==> src/rtl/fp_align_sequencer.sv <==
// Iterative mantissa alignment front end for the FP adder: accepts an operand pair,
// shifts the smaller-exponent mantissa SHIFT_STEP bits per cycle and collects G/R/S.
// Optional performance counters are enabled with `define ALIGN_PERF_CNT_EN.
module fp_align_sequencer #(
    parameter int SHIFT_STEP = 4,
    parameter int MAX_SHIFT  = 26
) (
    input  logic        clk,
    input  logic        rst_n,
    input  logic        flush,
    input  logic        in_valid,
    output logic        in_ready,
    input  logic        signA,
    input  logic        signB,
    input  logic [7:0]  exponentA,
    input  logic [7:0]  exponentB,
    input  logic [22:0] mantissaA,
    input  logic [22:0] mantissaB,
    output logic        out_valid,
    input  logic        out_ready,
    output logic        signAOut,
    output logic        signBOut,
    output logic [7:0]  exponentOut,
    output logic [23:0] alignedMantissaA,
    output logic [23:0] alignedMantissaB,
    output logic        guardBit,
    output logic        roundBit,
    output logic        stickyBit,
    output logic [1:0]  specialCase,
    output logic        busy
`ifdef ALIGN_PERF_CNT_EN
    ,
    output logic [15:0] alignCycleCount,
    output logic [15:0] alignOpCount
`endif
);

    typedef enum logic [1:0] {
        ST_IDLE  = 2'd0,
        ST_SHIFT = 2'd1,
        ST_DONE  = 2'd2
    } state_t;

    localparam logic [7:0] STEP_L    = 8'(SHIFT_STEP);
    localparam logic [7:0] MAX_SHIFT_L = 8'(MAX_SHIFT);

    // Extended mantissa: hidden bit, fraction, two guard/round positions.
    function automatic logic [25:0] f_extend(input logic exp_zero, input logic [22:0] frac);
        f_extend = {~exp_zero, frac, 2'b00};
    endfunction

    function automatic logic [7:0] f_min8(input logic [7:0] a, input logic [7:0] b);
        f_min8 = (a < b) ? a : b;
    endfunction

    state_t      state_q, state_d;
    logic [25:0] shreg_q, shreg_d;
    logic [7:0]  rem_q, rem_d;
    logic        acc_q, acc_d;
    logic        shift_b_q, shift_b_d;
    logic        sign_a_q, sign_a_d;
    logic        sign_b_q, sign_b_d;
    logic [7:0]  exp_q, exp_d;
    logic [23:0] mant_a_q, mant_a_d;
    logic [23:0] mant_b_q, mant_b_d;
    logic        guard_q, guard_d;
    logic        round_q, round_d;
    logic        sticky_q, sticky_d;
    logic [1:0]  special_q, special_d;
    logic        out_valid_q, out_valid_d;

    logic        a_ff_s, b_ff_s, a_zero_s, b_zero_s, shift_b_s;
    logic [25:0] ext_a_s, ext_b_s, small_ext_s;
    logic [23:0] pass_mant_s;
    logic [7:0]  diff_s, big_exp_s;
    logic [7:0]  step_n_s, rem_nxt_s;
    logic [25:0] mask_s, shreg_nxt_s;
    logic        acc_nxt_s;

    assign a_ff_s    = (exponentA == 8'hFF);
    assign b_ff_s    = (exponentB == 8'hFF);
    assign a_zero_s  = (exponentA == 8'h00);
    assign b_zero_s  = (exponentB == 8'h00);
    // B is the shifted operand whenever A's exponent is at least as large (ties shift nothing).
    assign shift_b_s = (exponentA >= exponentB);
    assign diff_s    = shift_b_s ? (exponentA - exponentB) : (exponentB - exponentA);
    assign big_exp_s = shift_b_s ? exponentA : exponentB;
    assign ext_a_s   = f_extend(a_zero_s, mantissaA);
    assign ext_b_s   = f_extend(b_zero_s, mantissaB);
    assign small_ext_s = shift_b_s ? ext_b_s : ext_a_s;
    assign pass_mant_s = shift_b_s ? ext_a_s[25:2] : ext_b_s[25:2];

    assign step_n_s    = f_min8(STEP_L, rem_q);
    assign mask_s      = (26'd1 << step_n_s) - 26'd1;
    assign shreg_nxt_s = shreg_q >> step_n_s;
    assign acc_nxt_s   = acc_q | (|(shreg_q & mask_s));
    assign rem_nxt_s   = rem_q - step_n_s;

    // Next-state and next-result computation for the alignment FSM.
    always_comb begin
        state_d     = state_q;
        shreg_d     = shreg_q;
        rem_d       = rem_q;
        acc_d       = acc_q;
        shift_b_d   = shift_b_q;
        sign_a_d    = sign_a_q;
        sign_b_d    = sign_b_q;
        exp_d       = exp_q;
        mant_a_d    = mant_a_q;
        mant_b_d    = mant_b_q;
        guard_d     = guard_q;
        round_d     = round_q;
        sticky_d    = sticky_q;
        special_d   = special_q;
        out_valid_d = out_valid_q;
        if (flush) begin
            state_d     = ST_IDLE;
            shreg_d     = 26'd0;
            rem_d       = 8'd0;
            acc_d       = 1'b0;
            shift_b_d   = 1'b0;
            sign_a_d    = 1'b0;
            sign_b_d    = 1'b0;
            exp_d       = 8'd0;
            mant_a_d    = 24'd0;
            mant_b_d    = 24'd0;
            guard_d     = 1'b0;
            round_d     = 1'b0;
            sticky_d    = 1'b0;
            special_d   = 2'b00;
            out_valid_d = 1'b0;
        end else begin
            case (state_q)
                ST_IDLE: begin
                    if (in_valid) begin
                        sign_a_d = signA;
                        sign_b_d = signB;
                        guard_d  = 1'b0;
                        round_d  = 1'b0;
                        sticky_d = 1'b0;
                        if (a_ff_s || b_ff_s) begin
                            exp_d       = 8'hFF;
                            special_d   = 2'b10;
                            mant_a_d    = {~a_ff_s, mantissaA};
                            mant_b_d    = {~b_ff_s, mantissaB};
                            state_d     = ST_DONE;
                            out_valid_d = 1'b1;
                        end else if (a_zero_s && b_zero_s) begin
                            exp_d       = 8'h00;
                            special_d   = 2'b01;
                            mant_a_d    = {1'b0, mantissaA};
                            mant_b_d    = {1'b0, mantissaB};
                            state_d     = ST_DONE;
                            out_valid_d = 1'b1;
                        end else begin
                            special_d = (a_zero_s || b_zero_s) ? 2'b01 : 2'b00;
                            exp_d     = big_exp_s;
                            shift_b_d = shift_b_s;
                            if (diff_s == 8'd0) begin
                                mant_a_d    = ext_a_s[25:2];
                                mant_b_d    = ext_b_s[25:2];
                                state_d     = ST_DONE;
                                out_valid_d = 1'b1;
                            end else begin
                                if (shift_b_s) begin
                                    mant_a_d = pass_mant_s;
                                    mant_b_d = 24'd0;
                                end else begin
                                    mant_a_d = 24'd0;
                                    mant_b_d = pass_mant_s;
                                end
                                if (diff_s >= MAX_SHIFT_L) begin
                                    sticky_d    = |small_ext_s;
                                    state_d     = ST_DONE;
                                    out_valid_d = 1'b1;
                                end else begin
                                    shreg_d = small_ext_s;
                                    rem_d   = diff_s;
                                    acc_d   = 1'b0;
                                    state_d = ST_SHIFT;
                                end
                            end
                        end
                    end else begin
                        state_d = ST_IDLE;
                    end
                end
                ST_SHIFT: begin
                    shreg_d = shreg_nxt_s;
                    rem_d   = rem_nxt_s;
                    acc_d   = acc_nxt_s;
                    if (rem_nxt_s == 8'd0) begin
                        if (shift_b_q) begin
                            mant_b_d = shreg_nxt_s[25:2];
                        end else begin
                            mant_a_d = shreg_nxt_s[25:2];
                        end
                        guard_d     = shreg_nxt_s[1];
                        round_d     = shreg_nxt_s[0];
                        sticky_d    = acc_nxt_s;
                        state_d     = ST_DONE;
                        out_valid_d = 1'b1;
                    end else begin
                        state_d = ST_SHIFT;
                    end
                end
                ST_DONE: begin
                    if (out_ready) begin
                        state_d     = ST_IDLE;
                        out_valid_d = 1'b0;
                    end else begin
                        state_d = ST_DONE;
                    end
                end
                default: begin
                    state_d     = ST_IDLE;
                    out_valid_d = 1'b0;
                end
            endcase
        end
    end

    // State and result registers.
    always_ff @(posedge clk or negedge rst_n) begin
        if (!rst_n) begin
            state_q     <= ST_IDLE;
            shreg_q     <= 26'd0;
            rem_q       <= 8'd0;
            acc_q       <= 1'b0;
            shift_b_q   <= 1'b0;
            sign_a_q    <= 1'b0;
            sign_b_q    <= 1'b0;
            exp_q       <= 8'd0;
            mant_a_q    <= 24'd0;
            mant_b_q    <= 24'd0;
            guard_q     <= 1'b0;
            round_q     <= 1'b0;
            sticky_q    <= 1'b0;
            special_q   <= 2'b00;
            out_valid_q <= 1'b0;
        end else begin
            state_q     <= state_d;
            shreg_q     <= shreg_d;
            rem_q       <= rem_d;
            acc_q       <= acc_d;
            shift_b_q   <= shift_b_d;
            sign_a_q    <= sign_a_d;
            sign_b_q    <= sign_b_d;
            exp_q       <= exp_d;
            mant_a_q    <= mant_a_d;
            mant_b_q    <= mant_b_d;
            guard_q     <= guard_d;
            round_q     <= round_d;
            sticky_q    <= sticky_d;
            special_q   <= special_d;
            out_valid_q <= out_valid_d;
        end
    end

    assign in_ready         = (state_q == ST_IDLE);
    assign busy             = (state_q != ST_IDLE);
    assign out_valid        = out_valid_q;
    assign signAOut         = sign_a_q;
    assign signBOut         = sign_b_q;
    assign exponentOut      = exp_q;
    assign alignedMantissaA = mant_a_q;
    assign alignedMantissaB = mant_b_q;
    assign guardBit         = guard_q;
    assign roundBit         = round_q;
    assign stickyBit        = sticky_q;
    assign specialCase      = special_q;

`ifdef ALIGN_PERF_CNT_EN
    logic [15:0] cyc_cnt_q, cyc_cnt_d;
    logic [15:0] op_cnt_q, op_cnt_d;

    // Saturating counters; flush deliberately leaves them untouched.
    always_comb begin
        cyc_cnt_d = cyc_cnt_q;
        op_cnt_d  = op_cnt_q;
        if ((state_q == ST_SHIFT) && (cyc_cnt_q != 16'hFFFF)) begin
            cyc_cnt_d = cyc_cnt_q + 16'd1;
        end else begin
            cyc_cnt_d = cyc_cnt_q;
        end
        if ((state_q == ST_DONE) && out_ready && !flush && (op_cnt_q != 16'hFFFF)) begin
            op_cnt_d = op_cnt_q + 16'd1;
        end else begin
            op_cnt_d = op_cnt_q;
        end
    end

    // Counter registers, cleared only by the hardware reset.
    always_ff @(posedge clk or negedge rst_n) begin
        if (!rst_n) begin
            cyc_cnt_q <= 16'd0;
            op_cnt_q  <= 16'd0;
        end else begin
            cyc_cnt_q <= cyc_cnt_d;
            op_cnt_q  <= op_cnt_d;
        end
    end

    assign alignCycleCount = cyc_cnt_q;
    assign alignOpCount    = op_cnt_q;
`endif

endmodule

==> config.mk <==
export PLATFORM = asap7
export DESIGN_NAME = fp_align_sequencer
export DESIGN_NICKNAME = d
export VERILOG_FILES = /design/src/rtl/fp_align_sequencer.sv
export SDC_FILE = /design/constraint.sdc
export NUM_CORES = 1
export LEC_CHECK = 0
export ABC_AREA = 1
export BUFFER_PORTS_ARGS = -buffer_cell BUFx3_ASAP7_75t_R
export CORE_MARGIN = 1
export CORE_UTILIZATION = 65
export CORNER = TC
export DETAILED_ROUTE_END_ITERATION = 8
export GPL_TIMING_DRIVEN = 0
export PLACE_DENSITY = 0.89
export SETUP_SLACK_MARGIN = 20.0
export SYNTH_ARGS = -nofsm -noshare
export SYNTH_HDL_FRONTEND = slang
export SYNTH_SLANG_ARGS = --single-unit
==> constraint.sdc <==
# times in ps, capacitances in fF
create_clock -name clk -period 680 [get_ports clk]
set_input_delay 68 -clock clk [delete_from_list [all_inputs] [get_ports clk]]
set_output_delay 68 -clock clk [all_outputs]
set_load 2 [all_outputs]
==> asap7_excerpts/config.mk <==
# From asap7/config.mk (excerpt)
# The design's config.mk overrides what is set with ?=.
export DONT_USE_CELLS          = *x1p*_ASAP7* *xp*_ASAP7*
export DONT_USE_CELLS          += SDF* ICG*
export PLACE_DENSITY ?= 0.60
export MIN_ROUTING_LAYER       ?= M2
export MIN_CLK_ROUTING_LAYER   ?= M4
export MAX_ROUTING_LAYER       ?= M7
==> asap7_excerpts/tech.lef <==
# From asap7/lef/asap7_tech_1x_201209.lef (excerpt)
LAYER M2
  TYPE ROUTING ;
  DIRECTION HORIZONTAL ;
  WIDTH 0.018 ;
  PITCH 0.045 0.036 ;
END M2
LAYER M3
  TYPE ROUTING ;
  DIRECTION VERTICAL ;
  PITCH 0.036 ;
  WIDTH 0.018 ;
END M3
LAYER M4
  TYPE ROUTING ;
  DIRECTION HORIZONTAL ;
  PITCH 0.048 ;
  WIDTH 0.024 ;
END M4
LAYER M5
  TYPE ROUTING ;
  DIRECTION VERTICAL ;
  PITCH 0.048 ;
  WIDTH 0.024 ;
END M5
LAYER M6
  TYPE ROUTING ;
  DIRECTION HORIZONTAL ;
  PITCH 0.064 ;
  WIDTH 0.032 ;
END M6
LAYER M7
  TYPE ROUTING ;
  DIRECTION VERTICAL ;
  PITCH 0.064 ;
  WIDTH 0.032 ;
  TYPE ROUTING ;
  DIRECTION VERTICAL ;
END M7
# From asap7/lef/asap7sc7p5t_28_R_1x_220121a.lef (excerpt)
SITE asap7sc7p5t
  CLASS CORE ;
  SIZE 0.054 BY 0.270 ;
END asap7sc7p5t
==> asap7_excerpts/setRC.tcl <==
# From asap7/setRC.tcl (excerpt)
# kohm/um and fF/um, for estimates until the routed wires are extracted.
set_layer_rc -layer M2 -resistance 4.62311E-02 -capacitance 1.84542E-01
set_layer_rc -layer M3 -resistance 3.63251E-02 -capacitance 1.53955E-01
set_layer_rc -layer M4 -resistance 2.03083E-02 -capacitance 1.89434E-01
set_layer_rc -layer M5 -resistance 1.93005E-02 -capacitance 1.71593E-01
set_layer_rc -layer M6 -resistance 1.18619E-02 -capacitance 1.76146E-01
set_layer_rc -layer M7 -resistance 1.25311E-02 -capacitance 1.47030E-01
set_wire_rc -signal -resistance 3.23151E-02 -capacitance 1.73323E-01
set_wire_rc -clock -resistance 5.13971E-02 -capacitance 1.44549E-01
==> asap7_excerpts/cells.lib <==
/* An excerpt, not the whole library; the values are those that the flow read. Cells: for some kinds
   of gate, the type with the most instances after synthesis (run 1). It also covers part of the
   worst setup path after synthesis (run 1). Delay tables are given for some arcs of that path. All
   files have the units and conditions of the first. Other cells, attributes and tables are omitted.
   */
/* asap7/lib/NLDM/asap7sc7p5t_AO_RVT_TT_nldm_211120.lib.gz */
library (asap7sc7p5t_AO_RVT_TT_nldm_211120) {
  delay_model : table_lookup;
  capacitive_load_unit (1,ff);
  leakage_power_unit : "1pW";
  time_unit : "1ps";
  voltage_unit : "1V";
  input_threshold_pct_fall : 50;
  input_threshold_pct_rise : 50;
  nom_temperature : 25;
  nom_voltage : 0.7;
  output_threshold_pct_fall : 50;
  output_threshold_pct_rise : 50;
  slew_lower_threshold_pct_fall : 10;
  slew_lower_threshold_pct_rise : 10;
  slew_upper_threshold_pct_fall : 90;
  slew_upper_threshold_pct_rise : 90;
  operating_conditions (PVT_0P7V_25C) {
    process : 1;
    temperature : 25;
    voltage : 0.7;
  }
  lu_table_template (delay_template_7x7_x1) {
    variable_1 : input_net_transition;
    variable_2 : total_output_net_capacitance;
  }
  cell (AOI21x1_ASAP7_75t_R) {
    area : 0.11664;
    pin (Y) {
      direction : output;
      function : "(!A1 * !B) + (!A2 * !B)";
      timing () {
        related_pin : "A1";
        timing_sense : negative_unate;
        timing_type : combinational;
        cell_rise (delay_template_7x7_x1) {
          index_1 ("5, 10, 20, 40, 80, 160, 320");
          index_2 ("0.36, 0.72, 1.44, 2.88, 5.76, 11.52, 23.04");
          values ( \
            "8.22399, 9.76198, 12.7172, 18.4167, 29.631, 51.928, 96.4664", \
            "9.4793, 11.0027, 13.9756, 19.7324, 31.0021, 53.3398, 97.9314", \
            "11.3523, 13.1862, 16.4899, 22.2574, 33.635, 56.0495, 100.545", \
            "14.0244, 16.2676, 20.1967, 27.066, 38.7575, 61.2457, 105.968", \
            "17.652, 20.5983, 25.655, 34.1031, 48.176, 71.9546, 116.575", \
            "22.6712, 26.352, 33.1994, 44.1674, 61.6613, 90.2957, 138.16", \
            "30.0148, 35.0415, 43.6457, 58.3242, 81.2766, 117.094, 175.025" \
          );
        }
      }
    }
    pin (A1) {
      direction : input;
      capacitance : 1.11252;
    }
    pin (A2) {
      direction : input;
      capacitance : 0.963289;
    }
    pin (B) {
      direction : input;
      capacitance : 1.13437;
    }
  }
}
/* asap7/lib/NLDM/asap7sc7p5t_INVBUF_RVT_TT_nldm_220122.lib.gz */
library (asap7sc7p5t_INVBUF_RVT_TT_nldm_211120) {
  lu_table_template (delay_template_7x7_x1) {
    variable_1 : input_net_transition;
    variable_2 : total_output_net_capacitance;
  }
  cell (BUFx12f_ASAP7_75t_R) {
    area : 0.26244;
    pin (Y) {
      direction : output;
      function : "A";
      timing () {
        related_pin : "A";
        timing_sense : positive_unate;
        timing_type : combinational;
        cell_rise (delay_template_7x7_x1) {
          index_1 ("5, 10, 20, 40, 80, 160, 320");
          index_2 ("5.76, 11.52, 23.04, 46.08, 92.16, 184.32, 368.64");
          values ( \
            "15.1862, 17.7752, 22.2719, 30.6077, 46.8387, 79.0733, 143.455", \
            "16.961, 19.547, 24.0485, 32.4115, 48.6556, 80.9249, 145.258", \
            "20.194, 22.7676, 27.2723, 35.6106, 51.8465, 84.1, 148.491", \
            "25.062, 27.7024, 32.2982, 40.6709, 56.8764, 89.1262, 153.534", \
            "31.7529, 34.5034, 39.1339, 47.5545, 63.868, 96.2138, 160.479", \
            "40.5799, 43.5814, 48.4611, 56.9025, 73.1442, 105.411, 169.9", \
            "51.7309, 55.1891, 60.4784, 69.1332, 85.4139, 117.54, 181.874" \
          );
        }
      }
    }
    pin (A) {
      direction : input;
      capacitance : 2.34288;
    }
  }
  cell (INVx1_ASAP7_75t_R) {
    area : 0.04374;
    leakage_power () {
      value : 51.1588;
    }
    pin (Y) {
      direction : output;
      function : "!A";
    }
    pin (A) {
      direction : input;
      capacitance : 0.619928;
    }
  }
}
/* asap7/lib/NLDM/asap7sc7p5t_SIMPLE_RVT_TT_nldm_211120.lib.gz */
library (asap7sc7p5t_SIMPLE_RVT_TT_nldm_211120) {
  cell (NAND2x1_ASAP7_75t_R) {
    area : 0.08748;
    leakage_power () {
      value : 91.2355;
    }
    pin (Y) {
      direction : output;
      function : "(!A) + (!B)";
    }
    pin (A) {
      direction : input;
      capacitance : 0.990183;
    }
    pin (B) {
      direction : input;
      capacitance : 0.990331;
    }
  }
  cell (NOR2x1_ASAP7_75t_R) {
    area : 0.08748;
    leakage_power () {
      value : 82.0628;
    }
    pin (Y) {
      direction : output;
      function : "(!A * !B)";
    }
    pin (A) {
      direction : input;
      capacitance : 1.00136;
    }
    pin (B) {
      direction : input;
      capacitance : 1.01718;
    }
  }
}
; ---- The excerpt's cells in the synthesized netlist (run 1)
[synth_cell_usage]
columns = lib_cell, count, area_um2
row1 = INVx1, 180, 7.873
row2 = NOR2x1, 134, 11.722
row3 = NAND2x1, 128, 11.197
row4 = AOI21x1, 82, 9.564
row5 = BUFx12f, 1, 0.262
row6 = other types (31), 648, 99.873
row7 = total, 1173, 140.493

; ---- Cell delays on the worst setup path before layout (run 1)
; OpenSTA, ideal clock, no wires.
[synth_path_start]
path_type = input to register
input_arrival_ps = 68.0
[synth_arcs]
columns = lib_cell, arc, edge_in_out, input_slew_ps, output_load_fF, arc_delay_ps
row1 = INVx1, A to Y, fall to rise, 0.0, 7.58, 32.4
row2 = FAx1, B to CON, rise to fall, 68.3, 2.67, 46.7
row3 = INVx1, A to Y, fall to rise, 55.5, 2.09, 27.5
row4 = AOI21x1, A1 to Y, rise to fall, 32.1, 3.95, 26.0
row5 = NOR2x2, B to Y, fall to rise, 33.5, 4.74, 23.5
row6 = INVx3, A to Y, rise to fall, 30.3, 2.93, 12.9
row7 = NAND2x2, A to Y, fall to rise, 13.8, 11.14, 33.0
row8 = BUFx12f, A to Y, rise to rise, 55.9, 8.61, 29.1
row9 = NAND2x1, B to Y, rise to fall, 13.2, 1.11, 10.1
row10 = AOI21x1, A1 to Y, fall to rise, 18.2, 0.96, 13.9
row11 = NOR2x1, A to Y, rise to fall, 19.0, 0.99, 14.4
row12 = NAND2x1, B to Y, fall to rise, 14.4, 1.10, 13.3
row13 = AOI21x1, A1 to Y, rise to fall, 16.8, 3.93, 21.1
row14 = AOI21x1, A2 to Y, fall to rise, 30.3, 5.66, 36.3
row15 = BUFx6f, A to Y, rise to rise, 56.8, 9.52, 32.9
row16 = OAI21x1, A2 to Y, rise to fall, 19.5, 1.85, 14.6
row17 = NAND2x2, A to Y, fall to rise, 23.6, 0.56, 14.7
[synth_path_end]
arrival_ps = 470.3
t_required_ps = 657.9
path_slack_ps = 187.7

==> results of run 1 <==
[synth_stat cells, types with 2 or more instances]
cell / count
NOR2x1: 134
INVx2: 3
OAI21x1: 126
OA22x2: 5
OAI22x1: 9
NAND2x2: 32
OR3x1: 23
NOR2x2: 7
BUFx3: 9
BUFx2: 42
AO22x1: 21
BUFx5: 3
OA21x2: 28
XNOR2x2: 9
BUFx6f: 5
INVx1: 180
AND3x1: 14
FAx1: 2
AOI21x1: 82
AOI22x1: 17
OA211x2: 5
NAND2x1: 128
AND2x2: 61
XOR2x2: 8
AND5x1: 2
AND4x1: 7
AO32x1: 12
NAND3x1: 33
AO21x1: 58
DFFASRHQNx1: 102
[flip-flops by register name, summed over array words and instances (netlist names)]
signal and count:
roundBit 1, guardBit 1, signAOut 1, specialCase 2, rem_q 8, out_valid 1, acc_q 1, alignedMantissaB 24
state_q 2, exponentOut 8, stickyBit 1, signBOut 1, shift_b_q 1, alignedMantissaA 24, shreg_q 26
[how the worst min path moves through the flow]
stage                                                 from  cells after the start                          endpoint
final                                                rst_n                      2              signAOut$_DFFE_PN0P_
after global routing                                 signB                      2              signBOut$_DFFE_PN0P_
after CTS                                            rst_n                      2              signAOut$_DFFE_PN0P_
after detailed placement                 acc_q$_DFFE_PN0P_                      1                 acc_q$_DFFE_PN0P_
after global placement    alignedMantissaA[19]$_DFFE_PN0P_                      1  alignedMantissaA[19]$_DFFE_PN0P_
after floorplan                                      rst_n                      0                 acc_q$_DFFE_PN0P_
[worst max-delay path, cell delays in order, from the launching register on]
cell,delay (ps)
DFFASRHQNx1,60
BUFx2,35
INVx1,22
NOR2x1,25
NOR2x1,19
INVx1,41
NOR2x1,53
NOR2x1,39
INVx1,45
NOR2x2,43
INVx1,57
BUFx2,48
AO22x1,33
[kinds of logic after synthesis]
family | count (synthesis)
flops | 102
xor+xnor | 17
simple gates | 441
compound gates | 365
buf+inv | 245
other cells | 1
fa+ha+maj | 2
[placed cells by master (no fill, tap or decap), types with 7 or more instances in the layout]
| cell type | netlist | layout |
|---|---|---|
| AND2x2 | 61 | 61 |
| AND3x1 | 14 | 14 |
| AND4x1 | 7 | 7 |
| AO21x1 | 58 | 58 |
| AO22x1 | 21 | 21 |
| AO32x1 | 12 | 12 |
| AOI21x1 | 82 | 82 |
| AOI22x1 | 17 | 17 |
| BUFx2 | 42 | 43 |
| BUFx3 | 9 | 136 |
| BUFx4 | 0 | 9 |
| DFFASRHQNx1 | 102 | 102 |
| INVx1 | 180 | 180 |
| NAND2x1 | 128 | 128 |
| NAND2x2 | 32 | 32 |
| NAND3x1 | 33 | 33 |
| NOR2x1 | 134 | 134 |
| NOR2x2 | 7 | 7 |
| OA21x2 | 28 | 28 |
| OAI21x1 | 126 | 126 |
| OAI22x1 | 9 | 9 |
| OR3x1 | 23 | 23 |
| TIEHIx1 | 1 | 102 |
| XNOR2x2 | 9 | 9 |
| XOR2x2 | 8 | 8 |
[stage by stage]
| step | setup slack (ps) | cells | total power [mW] | utilization [%] |
|---|---|---|---|---|
| 2_1_floorplan | 188 | 1274 | 0.518 | - |
| 3_3_place_gp | 116 | 1509 | 0.596 | 74.6 |
| 3_5_place_dp | 113 | 1511 | 0.603 | 75.0 |
| 4_1_cts | 161 | 1528 | 0.706 | 76.2 |
| 5_1_grt | 129 | 1528 | 0.731 | 76.2 |
| 6_report | 138 | 1528 | 0.710 | 76.2 |
[power breakdown]
part	internal (mW)	total, mW	switching [mW]	leakage [nW]
logic	0.154	0.411	0.257	99.7
clock network	0.0328	0.107	0.0740	2.26
registers	0.171	0.192	0.0214	15.9
total	0.357	0.710	0.353	118
[timing repair]
action / 4_1_cts / 5_1_grt
setup endpoints to repair: 0 / 0
hold buffers: 1 / 0
endpoints found under the hold margin: 13 / 0
[area by class of cell]
class	count	area (um^2)	area share, %
repair buffers	130	12.1	7.42
inverters	184	8.12	5.00
flip-flops and latches	102	38.7	23.8
clock buffers	9	0.919	0.565
well taps	108	3.15	1.94
multi-input cells	825	88.4	54.4
tie cells	102	4.46	2.75
plain buffers	61	5.31	3.27
clock inverters	7	1.44	0.888
[per-layer routing]
metal / global-route usage (%) / wire [um] / vias to the layer above
M7: 0 / 0 / -
M6: 0 / 1 / 0
M5: 2.99 / 99 / 2
M4: 4.19 / 589 / 117
M3: 29.7 / 1670 / 1107
M2: 37.1 / 1150 / 6060
M1: - / - / 4194
==> flow_metrics.env, run 1 <==
export IMPL_placementRows=54
export IMPL_wirelength_um=3510
export IMPL_cts_buffer_depth=2
export IMPL_arrival_ps=597
export IMPL_reg2regPathDepth=12
export IMPL_synth_comb_area_leader="simple AND/OR/NAND/NOR gates"
export IMPL_dieArea_um2=279
export IMPL_crit_required_ps=735
export IMPL_ys_seq_area_share_pct=27.5
export IMPL_io_pins=135
export IMPL_syn_to_final_growth_pct=15.6
export IMPL_critPathCapture="alignedMantissaA[17]$_DFFE_PN0P_"
export IMPL_clkTransAtPathRegs_ps=33
export IMPL_fillCellCount=1146
export IMPL_ctsRootBufferMaster="BUFx4"
export IMPL_dp_hpwl_um=2890
export IMPL_grt_pass1_vias=10382
export IMPL_synth_seq_cells=102
export IMPL_clock_skew_ps=6.55
export IMPL_synth_adder_area_share_pct=0.291
export IMPL_yosys_area_share_simple_pct=30.9
export IMPL_portBuffers=127
export IMPL_netlist_area_um2=140
export IMPL_drt_iter0_markers=184
export IMPL_critPathKind="reg -> reg"
export IMPL_cts_buffers=9
export IMPL_postCtsSetupBuffers=0
export IMPL_yosys_cell_types_count=36
export IMPL_syn_inst=1173
export IMPL_peakVddDrop_mv=1.82
export IMPL_drv_slew=0
export IMPL_drt_pre_antenna_iters=4
export IMPL_tns_ps=0
export IMPL_die_w_um=16.7
export IMPL_rsz0062_at_grt="no"
export IMPL_synth_top_area_share_pct=27.5
export IMPL_drive_gt1_share_pct=25.8
export IMPL_gp_congestion=0.616
export IMPL_tritoncts="done"
export IMPL_yosys_area_share_xor_xnor_pct=1.94
export IMPL_diodes=0
export IMPL_drt_wirelength_per_cell_um=2.30
export IMPL_async_reset_ff_share_pct=100
export IMPL_fin_crit_sh_pct=79.8
export IMPL_grt_max_degree=47
export IMPL_hold_class="in -> async"
export IMPL_r2r_end="alignedMantissaA[17]$_DFFE_PN0P_"
export IMPL_fin_area_um2=162
export IMPL_whs_ps=6.92
export IMPL_layout_min_cycle_time_ps=542
export IMPL_rr_startpoint="state_q[1]$_DFF_PN0_"
export IMPL_worst_pin_slew_ps=94.9
export IMPL_synth_area_per_cell_um2=0.120
export IMPL_cts_htree_levels=3
export IMPL_grt_pass1_wl_um=5410
export IMPL_cts_sink_count=102
export IMPL_initial_core_util_pct=65.8
export IMPL_leakagePower_nw=118
export IMPL_routed_via_density=7.51
export IMPL_hold_viol=0
export IMPL_maxCapViolations=0
export IMPL_synth_warnings=1
export IMPL_insertion_delay_ps=73
export IMPL_grt_overflow=0
export IMPL_cp_end_kind="flop"
export IMPL_synth_ff_type="DFFASRHQNx1"
export IMPL_synth_compound_area_share_pct=29.8
export IMPL_crit_start="state_q[1]$_DFF_PN0_"
export IMPL_drtAntennaViolNets=0
export IMPL_powerDensity_nw_per_um2=4370
export IMPL_finalNetCount=1486
export IMPL_dpl_instance_area_um2=160
export IMPL_fp_coreArea_um2=213
export IMPL_relSlewSlack_pct=70.3
export IMPL_cp_start_kind="flop"
export IMPL_r2r_setup_slack_ps=138
export IMPL_synth_top_area_cell="DFFASRHQNx1"
export IMPL_synth_area_leaders="DFFASRHQNx1, OAI21x1, NOR2x1, NAND2x1, AOI21x1"
export IMPL_setup_viol=0
export IMPL_run_status="completed"
export IMPL_grt_util_all_layers_pct=15.1
export IMPL_vias=11480
export IMPL_die_y_um=16.7
export IMPL_drt_drc_violations_left=0
export IMPL_cts_resized=0
export IMPL_fmax_ghz=1.84
export IMPL_path_max_fanout=10
(Power assumes the default switching activity.)
==> inputs of run 2 (changes only) <==
- CORE_UTILIZATION: 65 -> 54
- PLACE_DENSITY: 0.89 -> 0.79
- clock period: 680 -> 480 ps (I/O delays scaled with it)
==> flow_metrics.env, run 2 (synthesized netlist as in run 1, its figures left out) <==
export IMPL_final_common_cell="INVx1"
export IMPL_wirelength_um=3500
export IMPL_insertion_delay_ps=71
export IMPL_peakVddDrop_mv=3.02
export IMPL_drt_iter0_markers=172
export IMPL_grt_overflow=0
export IMPL_path_max_fanout=10
export IMPL_crit_start="exponentB[0]"
export IMPL_die_w_um=18.1
export IMPL_clkTransAtPathRegs_ps=31
export IMPL_drive_gt1_share_pct=26.8
export IMPL_cts_buffers=9
export IMPL_ctsRootBufferMaster="BUFx4"
export IMPL_swShare_pct=48.1
export IMPL_tritoncts="done"
export IMPL_io_pins=135
export IMPL_drt_wirelength_per_cell_um=2.26
export IMPL_fmax_ghz=2.24
export IMPL_worst_pin_slew_ps=148
export IMPL_hold_viol=0
export IMPL_largest_register_ffs=26
export IMPL_grt_pass1_vias=10369
export IMPL_stdcell_count=1546
export IMPL_finalNetCount=1494
export IMPL_total_power_mw=1.01
export IMPL_placementRows=59
export IMPL_hold_class="in -> async"
export IMPL_largest_register="shreg_q"
export IMPL_grt_util_all_layers_pct=13.1
export IMPL_diodes=0
export IMPL_tns_ps=0
export IMPL_fin_area_um2=163
export IMPL_portBuffers=127
export IMPL_drt_drc_violations_left=0
export IMPL_dp_cells=1521
export IMPL_cp_end_kind="flop"
export IMPL_multiInputGateArea_um2=88.7
export IMPL_vias=11258
export IMPL_relSlewSlack_pct=53.7
export IMPL_rr_startpoint="state_q[1]$_DFF_PN0_"
export IMPL_leakagePower_nw=119
export IMPL_arrival_ps=497
export IMPL_cp_start_kind="primary input"
export IMPL_grt_max_degree=42
export IMPL_seqPwrFrac_pct=27.1
export IMPL_drt_pre_antenna_iters=5
export IMPL_power_switching_uw=486
export IMPL_pwr_share_comb_pct=58.0
export IMPL_cts_sink_count=102
export IMPL_critPathKind="in -> reg"
export IMPL_rsz0062_at_grt="no"
export IMPL_powerDensity_nw_per_um2=6190
export IMPL_die_y_um=18.1
export IMPL_clock_skew_ps=6.42
export IMPL_fp_coreArea_um2=256
export IMPL_maxCapViolations=0
export IMPL_internal_power_uw=524
export IMPL_clockPowerShare_pct=14.9
export IMPL_cts_htree_levels=3
export IMPL_setup_viol=0
export IMPL_routed_via_density=7.28
export IMPL_dp_hpwl_um=2850
export IMPL_initial_core_util_pct=54.8
export IMPL_drv_slew=0
export IMPL_dpl_instance_area_um2=160
export IMPL_dieArea_um2=329
export IMPL_run_status="completed"
export IMPL_grt_pass1_wl_um=5440
export IMPL_r2r_setup_slack_ps=38
export IMPL_gp_congestion=0.613
export IMPL_crit_required_ps=530
export IMPL_seq_area_um2=38.7
export IMPL_layout_min_cycle_time_ps=447
export IMPL_fillCellCount=1415
export IMPL_final_cell_mix="INVx1, BUFx3, NOR2x1"
export IMPL_syn_to_final_growth_pct=16.1
export IMPL_cts_buffer_depth=2
export IMPL_fin_crit_sh_pct=93.2
export IMPL_drtAntennaViolNets=0
==> run 2: path summary, 6_finish.rpt <==
kind,cells past startpoint,to
hold / removal,2,alignedMantissaA[22]$_DFFE_PN0P_
hold reg to reg,1,acc_q$_DFFE_PN0P_
setup reg to reg,12,alignedMantissaA[16]$_DFFE_PN0P_
max in group asynchronous,3,shreg_q[1]$_DFFE_PN0P_
min in group clk,3,signAOut$_DFFE_PN0P_
setup / recovery,17,alignedMantissaB[22]$_DFFE_PN0P_
==> run 2: timing repair <==
item	4_1_cts	5_1_grt
setup buffers	2	3
hold endpoints to repair	31	0
pin swaps	1	2
gates cloned	0	1
endpoints found under the setup margin	48	58
hold buffers	3	0
resized for setup	7	6
==> run 2: area by class of cell <==
cell class              instances  share of cell area (%)
repair buffers                137                    7.68
flip-flops and latches        102                    23.7
well taps                     118                    2.11
multi-input cells             826                    54.4
plain buffers                  61                    3.30
tie cells                     102                    2.73
clock buffers                  12                   0.903
clock inverters                 4                   0.206
inverters                     184                    5.02
==> run 2: power groups by stage <==
stage               logic [mW]  registers, mW  clock network [mW]
floorplan                0.459          0.275                   0
global placement         0.568          0.279                   0
CTS                      0.580          0.273               0.151
finish                   0.586          0.274               0.150
global route             0.611          0.276               0.157
detailed placement       0.575          0.279                   0
==> run 2: stage by stage <==
| step | utilization (%) | setup WS (ps) | hold WS, ps |
|---|---|---|---|
| floorplan | - | 20.3 | 26.8 |
| global placement | 62.2 | -53.4 | 56.5 |
| detailed placement | 62.5 | -55.1 | 57.6 |
| CTS | 63.4 | 24.6 | 4.42 |
| global route | 63.6 | 19.9 | 2.44 |
| finish | 63.6 | 32.7 | 1.36 |
==> run 2: per-layer routing <==
layer,track usage (%),wire (um),vias up
M7,0,0,-
M6,0,0,0
M5,2.42,76,0
M4,4.04,485,93
M3,26.4,1710,844
M2,31.4,1230,6109
M1,-,-,4212
==> run 2: worst max-delay path, stage by stage <==
cell and delay [ps]:
BUFx3 19, INVx1 18, NOR2x1 12, INVx1 18
FAx1 38, INVx1 25, AOI21x1 30, NOR2x2 28
INVx3 18, NAND2x2 20, BUFx12f 27, BUFx6f 27
NAND2x1 35, INVx2 35, BUFx3 39, OR3x1 34
AOI22x1 16
